$ cat src/rtl/bf2_span4_stage.sv
// Span-4 radix-2 butterfly stage with the frame beat counter that drives the
// next multiplier's twiddle select. Optional output register: BF2_SPAN4_OUT_PIPE_EN.
module bf2_span4_stage #(
  parameter int I_WIDTH     = 14,
  parameter int O_WIDTH     = 15,
  parameter int DATA_WIDTH  = 16,
  parameter int SPAN        = 4,
  parameter int FRAME_BEATS = 32
) (
  input  logic                      clk,
  input  logic                      rstn,
  input  logic                      din_valid,
  input  logic                      din_sop,
  input  logic signed [I_WIDTH-1:0] din_re [0:DATA_WIDTH-1],
  input  logic signed [I_WIDTH-1:0] din_im [0:DATA_WIDTH-1],
  output logic                      dout_valid,
  output logic                      dout_sop,
  output logic signed [O_WIDTH-1:0] dout_re [0:DATA_WIDTH-1],
  output logic signed [O_WIDTH-1:0] dout_im [0:DATA_WIDTH-1],
  output logic [1:0]                sel_out,
  output logic                      frame_err
);

  // Handshake: din_valid alone qualifies a beat (no ready). Every valid beat is
  // consumed on the edge it is sampled and appears exactly once with dout_valid.

  localparam int GROUPS = DATA_WIDTH / (2 * SPAN);
  localparam int CW     = (FRAME_BEATS > 4) ? $clog2(FRAME_BEATS) : 2;
  localparam logic [CW-1:0] LAST_BEAT = CW'(FRAME_BEATS - 1);

  logic [CW-1:0] cnt;
  logic [CW-1:0] bidx;
  logic [CW-1:0] cnt_nxt;
  logic          err_nxt;

  logic signed [O_WIDTH-1:0] bf_re [0:DATA_WIDTH-1];
  logic signed [O_WIDTH-1:0] bf_im [0:DATA_WIDTH-1];

  logic                      s1_valid;
  logic                      s1_sop;
  logic [1:0]                s1_sel;
  logic                      s1_err;
  logic signed [O_WIDTH-1:0] s1_re [0:DATA_WIDTH-1];
  logic signed [O_WIDTH-1:0] s1_im [0:DATA_WIDTH-1];

  // A sop always restarts the frame; a counter at 0 without sop is a silent wrap.
  always_comb begin
    bidx    = din_sop ? '0 : cnt;
    cnt_nxt = (bidx == LAST_BEAT) ? '0 : bidx + CW'(1);
    err_nxt = din_valid & din_sop & (cnt != '0);
  end

  always_ff @(posedge clk or negedge rstn) begin
    if (!rstn) begin
      cnt <= '0;
    end else if (din_valid) begin
      cnt <= cnt_nxt;
    end
  end

  // Sign extension before add/sub gives the full 1-bit growth, so no wrap.
  always_comb begin
    bf_re = '{default: '0};
    bf_im = '{default: '0};
    for (int g = 0; g < GROUPS; g++) begin
      for (int k = 0; k < SPAN; k++) begin
        bf_re[g*2*SPAN+k]      = O_WIDTH'(din_re[g*2*SPAN+k]) + O_WIDTH'(din_re[g*2*SPAN+k+SPAN]);
        bf_re[g*2*SPAN+k+SPAN] = O_WIDTH'(din_re[g*2*SPAN+k]) - O_WIDTH'(din_re[g*2*SPAN+k+SPAN]);
        bf_im[g*2*SPAN+k]      = O_WIDTH'(din_im[g*2*SPAN+k]) + O_WIDTH'(din_im[g*2*SPAN+k+SPAN]);
        bf_im[g*2*SPAN+k+SPAN] = O_WIDTH'(din_im[g*2*SPAN+k]) - O_WIDTH'(din_im[g*2*SPAN+k+SPAN]);
      end
    end
  end

  // Data and select hold across idle cycles; sop and err are per-cycle pulses.
  always_ff @(posedge clk or negedge rstn) begin
    if (!rstn) begin
      s1_valid <= 1'b0;
      s1_sop   <= 1'b0;
      s1_sel   <= 2'd0;
      s1_err   <= 1'b0;
      for (int i = 0; i < DATA_WIDTH; i++) begin
        s1_re[i] <= '0;
        s1_im[i] <= '0;
      end
    end else begin
      s1_valid <= din_valid;
      s1_sop   <= din_valid & din_sop;
      s1_err   <= err_nxt;
      if (din_valid) begin
        s1_sel <= bidx[1:0];
        for (int i = 0; i < DATA_WIDTH; i++) begin
          s1_re[i] <= bf_re[i];
          s1_im[i] <= bf_im[i];
        end
      end
    end
  end

`ifdef BF2_SPAN4_OUT_PIPE_EN
  logic                      s2_valid;
  logic                      s2_sop;
  logic [1:0]                s2_sel;
  logic                      s2_err;
  logic signed [O_WIDTH-1:0] s2_re [0:DATA_WIDTH-1];
  logic signed [O_WIDTH-1:0] s2_im [0:DATA_WIDTH-1];

  always_ff @(posedge clk or negedge rstn) begin
    if (!rstn) begin
      s2_valid <= 1'b0;
      s2_sop   <= 1'b0;
      s2_sel   <= 2'd0;
      s2_err   <= 1'b0;
      for (int i = 0; i < DATA_WIDTH; i++) begin
        s2_re[i] <= '0;
        s2_im[i] <= '0;
      end
    end else begin
      s2_valid <= s1_valid;
      s2_sop   <= s1_sop;
      s2_err   <= s1_err;
      if (s1_valid) begin
        s2_sel <= s1_sel;
        for (int i = 0; i < DATA_WIDTH; i++) begin
          s2_re[i] <= s1_re[i];
          s2_im[i] <= s1_im[i];
        end
      end
    end
  end

  assign dout_valid = s2_valid;
  assign dout_sop   = s2_sop;
  assign sel_out    = s2_sel;
  assign frame_err  = s2_err;
  assign dout_re    = s2_re;
  assign dout_im    = s2_im;
`else
  assign dout_valid = s1_valid;
  assign dout_sop   = s1_sop;
  assign sel_out    = s1_sel;
  assign frame_err  = s1_err;
  assign dout_re    = s1_re;
  assign dout_im    = s1_im;
`endif

endmodule

$ cat config.mk
export PLATFORM = ihp-sg13g2
export DESIGN_NAME = bf2_span4_stage
export DESIGN_NICKNAME = d
export VERILOG_FILES = /design/src/rtl/bf2_span4_stage.sv
export SDC_FILE = /design/constraint.sdc
export NUM_CORES = 2
export LEC_CHECK = 0
export BUFFER_PORTS_ARGS = -buffer_cell sg13g2_buf_4
export CAP_MARGIN = 40
export CORE_ASPECT_RATIO = 1.5
export CORE_MARGIN = 18
export CORE_UTILIZATION = 48
export CTS_CLUSTER_SIZE = 4
export DETAILED_ROUTE_END_ITERATION = 7
export PLACE_DENSITY = 0.8
export SETUP_SLACK_MARGIN = 0.02
export SYNTH_ARGS = -nofsm -noshare
export SYNTH_HDL_FRONTEND = slang
export SYNTH_SLANG_ARGS = --single-unit
$ cat constraint.sdc
create_clock -name clk -period 3.4 [get_ports clk]
set_clock_uncertainty 0.2 [all_clocks]
set_input_delay 0.68 -clock clk [delete_from_list [all_inputs] [get_ports clk]]
set_output_delay 0.68 -clock clk [all_outputs]
set_load 0.1 [all_outputs]
Yosys cells after proc, flatten, opt, wreduce, memory -nomap -nowiden
Index checks and enable logic that the tools add are counted.
- word-level logic and storage cells: 76
- output and inout port bits: 485
- register bits: 490
- bits of input ports: 452
- muxes and demuxes: 2
- eq/ne operators: 1
- bitwise operators: 2
- add/subtract/negate cells: 33
- reductions and logical operators: 1
- operators by type and width (cell ; number):
    $add 14x14->15 ; 16
    $sub 14x14->15 ; 16
    $mux 5 ; 2
    $add 5x1->5 const B ; 1
    $eq 5x5->1 const B ; 1
    $reduce_bool 5->1 ; 1
    $and 1x1->1 ; 2

Logic depth before layout (Yosys ltp)
- word-level depth: 3
- gate-level depth with buffers: 17

Worst setup path after synthesis
Ideal clock, no wire load.
- kind: input to register
- start: input din_im[211] (netlist bit)
- end: register s1_im (netlist bit dout_im[178])
- buffers on the path: 5
- arrival: 2.308 ns
- slack: 0.772 ns
- setup time: 0.120 ns
- cell stages on the path: 17
- cell sequence: buf_2 -> nand2b_1 -> a221oi_1 -> o21ai_1 -> a21o_1 -> buf_1 -> nand3_1 -> and4_1 -> buf_2 -> nor4_1 -> or4_1 -> buf_2 -> o21ai_1 -> and2_1 -> buf_2 -> xnor2_1 -> mux2_1
- longest elaborated chain between the ends: 1
- RTL lines (element ; RTL line ; source):
    from (decl) ; 15 ; input logic signed [I_WIDTH-1:0] din_im [0:DATA_WIDTH-1],
    $sub 14x14->15 ; 70 ; bf_im[g*2*SPAN+k+SPAN] = O_WIDTH'(din_im[g*2*SPAN+k]) - O_WIDTH'(din_im[g*2*SPAN+k+SPAN]);
    to (signal, indexed assignment) ; 94 ; s1_im[i] <= bf_im[i];
    to (decl) ; 44 ; logic signed [O_WIDTH-1:0] s1_im [0:DATA_WIDTH-1];
Every way passes these cells.
A chain may end at the register's enable or synchronous reset.

Final worst setup path
- start: input din_re[183] (netlist bit)
- end: register s1_re (netlist bit dout_re[209])
- longest elaborated chain between the ends: 1
- RTL lines (element ; RTL line ; source):
    from (decl) ; 14 ; input logic signed [I_WIDTH-1:0] din_re [0:DATA_WIDTH-1],
    $add 14x14->15 ; 67 ; bf_re[g*2*SPAN+k] = O_WIDTH'(din_re[g*2*SPAN+k]) + O_WIDTH'(din_re[g*2*SPAN+k+SPAN]);
    to (signal, indexed assignment) ; 93 ; s1_re[i] <= bf_re[i];
    to (decl) ; 43 ; logic signed [O_WIDTH-1:0] s1_re [0:DATA_WIDTH-1];
Every way passes these cells.

==> run_results.csv <==
group,metric,value,unit
synthesis,synth_xor_area_frac,0.121,
cts,clock_sinks,474,
timing,tns,0,ns
place,port_buffers,936,
synthesis,ys.flop_type,"dfrbpq_1",
final_layout,antennaDiodeCount,0,
grt,grt_overflow_total,0,
cts,clock_path_buffers,4,
route,ant_nets,0,
grt,grt_pass1_wl,253000,um
synthesis,yosysUniqueCellTypes,37,
route,metal4WireLength,9820,um
cts,cts_resized,0,
synthesis,yosys-top-cells-count,"nor2_1, buf_1, dfrbpq_1",
critical_path,cp-start-kind,"primary input",
final_layout,nets,5913,
route,route.detailed.drc,0,
synthesis,synth_mux_area_frac,0.0551,
cts,path_clk_slew,0.02,ns
route,dr_wl_metal3,76100,um
floorplan,n_tap_cell,0,
place,hpwl,143000,um
critical_path,critPathKind,"primary input to flip-flop",
floorplan,dieWidth,338,um
route,wire_per_inst,32.0,um
pwr,p_leak,4010,nW
final_layout,fin_cells,5469,
synthesis,synth-simple-area-share,0.225,
synthesis,synth_area,65500,um^2
final_layout,synthToLayoutAreaGrowth,27.6,%
timing,drv_fanout,1,
critical_path,ff2ff_setup_slack,2.20,ns
timing,period_share,0.757,
critical_path,path_max_fanout,5,
place,dpl.cell_count,5291,
synthesis,synth_top_area_share,0.354,
status,status,"finished, violations left",
final_layout,layout-drive-gt1-share,0.213,
timing,rsz0062_at_grt,"false",
synthesis,synth_seq_cells,474,
cts,postCtsHoldBufs,0,
floorplan,die_y,489,um
synthesis,synth.avg_cell_area,13.8,um^2
final_layout,fill_cells,6774,
timing,fin_hold_ws,0.0897,ns
cts,cts_root_buffer,"buf_16",
timing,tightest_slew,0.349,ns
synthesis,synth_comb_area_leader,"simple AND/OR/NAND/NOR gates",
cts,cts_setup_buffers,0,
timing,final_hold_viol_count,0,
hold_path,min_to,"dout_im[108]$_DFFE_PN0P_",
timing,relSlewSlack,0.861,
critical_path,crit_required,3.45,ns
critical_path,r2r_end,"cnt[4]$_DFFE_PN0P_",
cts,htree_levels,5,
floorplan,start_util,0.483,
timing,period_minus_slack,2.57,ns
grt,grt_max_degree,17,
floorplan,fp-row-count,119,
cts,insertion_delay,0.40,ns
route,first_iter_violations,2461,
pwr,ir_drop,0.00654,V
grt,grt_use_total,0.133,
synthesis,yosysMostFrequentCell,"nor2_1",
status,violations,"max-fanout violations",
timing,setup_viol,0,
floorplan,core_area,136000,um^2
route,via_per_inst,6.35,
critical_path,cp-end-kind,"flip-flop",
hold_path,hp-start,"dout_im[108]$_DFFE_PN0P_",
route,drtPass1Iterations,5,
route,routedLengthmetal2,88900,um
synthesis,synth.largest_area_cell,"dfrbpq_1",
grt,antenna_found_initial,0,
synthesis,synth_cells,4749,
synthesis,synth_area_leaders,"dfrbpq_1, xnor2_1, a21oi_1",
floorplan,io_pins,937,
synthesis,ys_warn_count,1,
job,drv_cap,0,
route,vias,34700,
cts,cts_tree,"built",
pwr,p_per_area,335,nW/um^2
synthesis,synthesis.nets,5201,
synthesis,synth_compound_area_frac,0.148,
floorplan,die_area,165000,um^2
grt,grt_pass1_vias,32900,
timing,slew_violations,0,
critical_path,rr_startpoint,"cnt[0]$_DFFE_PN0P_",
place,gp_congestion,0.671,
hold_path,hold_depth,2,
route,wl,175000,um
timing,max_freq,389,MHz
critical_path,reg2regPathDepth,6,
cts,cts-buffers-inserted,168,
critical_path,arrival,2.62,ns
synthesis,ys_seq_area_frac,0.354,
hold_path,hold_class,"flip-flop to flip-flop",
worst max-delay path, cell delays in order:
cell	delay [ns]
buf_4	0.07
a22oi_1	0.09
or2_1	0.14
a221oi_1	0.09
nand3b_1	0.27
a221oi_1	0.24
nor4_1	0.12
or4_1	0.22
o21ai_1	0.08
o21ai_1	0.21
a21oi_1	0.19
nor4_1	0.08
nor4_1	0.15
cell usage in the layout (no fill, tap or decap), types with 189 or more instances in the layout:
| master | n |
|---|---|
| dfrbpq_1 | 474 |
| xor2_1 | 189 |
| a21oi_1 | 440 |
| nand2_1 | 359 |
| xnor2_1 | 356 |
| buf_4 | 936 |
| nor2_1 | 512 |
| buf_1 | 229 |
| mux2_1 | 199 |
| o21ai_1 | 333 |
area by class of cell:
type / count / area, um^2 / share of cell area
multi-input cells: 3454 / 36000 / 0.430
flip-flops and latches: 474 / 23200 / 0.278
repair buffers: 1175 / 15400 / 0.184
clock buffers: 177 / 8030 / 0.0960
inverters: 188 / 1030 / 0.0123
clock inverters: 1 / 7.26 / 0.0000868
kinds of logic after synthesis:
kind of cell / after synthesis
AO/OA/AOI/OAI: 979
XOR/XNOR: 545
multiplexers: 199
buffers and inverters: 821
AND/OR/NAND/NOR: 1731
flip-flops: 474
worst max path at each step:
stage	cells past startpoint	startpoint	endpoint
after floorplan	17	din_im[211]	dout_im[178]$_DFFE_PN0P_
after global placement	14	din_im[75]	dout_im[88]$_DFFE_PN0P_
after detailed placement	14	din_im[75]	dout_im[88]$_DFFE_PN0P_
after CTS	14	din_im[75]	dout_im[88]$_DFFE_PN0P_
after global routing	13	din_re[183]	dout_re[209]$_DFFE_PN0P_
final	13	din_re[183]	dout_re[209]$_DFFE_PN0P_
per-layer routing:
metal,track usage,vias up,part of all wire
Metal1,-,17400,-
Metal2,0.330,16100,0.51
Metal3,0.204,1253,0.43
Metal4,0.00886,18,0.056
Metal5,0.000250,-,0.0013
report_power, final:
group          switching [mW]  internal, mW
Sequential              0.489          8.83
Combinational            5.99          2.54
Clock                    2.64          7.54
stage by stage:
| step | utilization | setup WS, ns | power (mW) | cell area [um^2] |
|---|---|---|---|---|
| 2_1_floorplan | - | 0.772 | 15.3 | 65500 |
| 3_3_place_gp | 0.557 | 0.510 | 17.7 | 75600 |
| 3_5_place_dp | 0.557 | 0.472 | 17.8 | 75600 |
| 4_1_cts | 0.617 | 0.920 | 28.1 | 83600 |
| 5_1_grt | 0.617 | 0.718 | 28.8 | 83600 |
| 6_report | 0.617 | 0.827 | 28.0 | 83600 |
flip-flops by register name, summed over array words and instances (netlist names):
| signal | flops |
|---|---|
| cnt | 5 |
| dout_im | 232 |
| dout_re | 232 |
| dout_sop | 1 |
| dout_valid | 1 |
| frame_err | 1 |
| sel_out | 2 |
(Power assumes the default switching activity.)
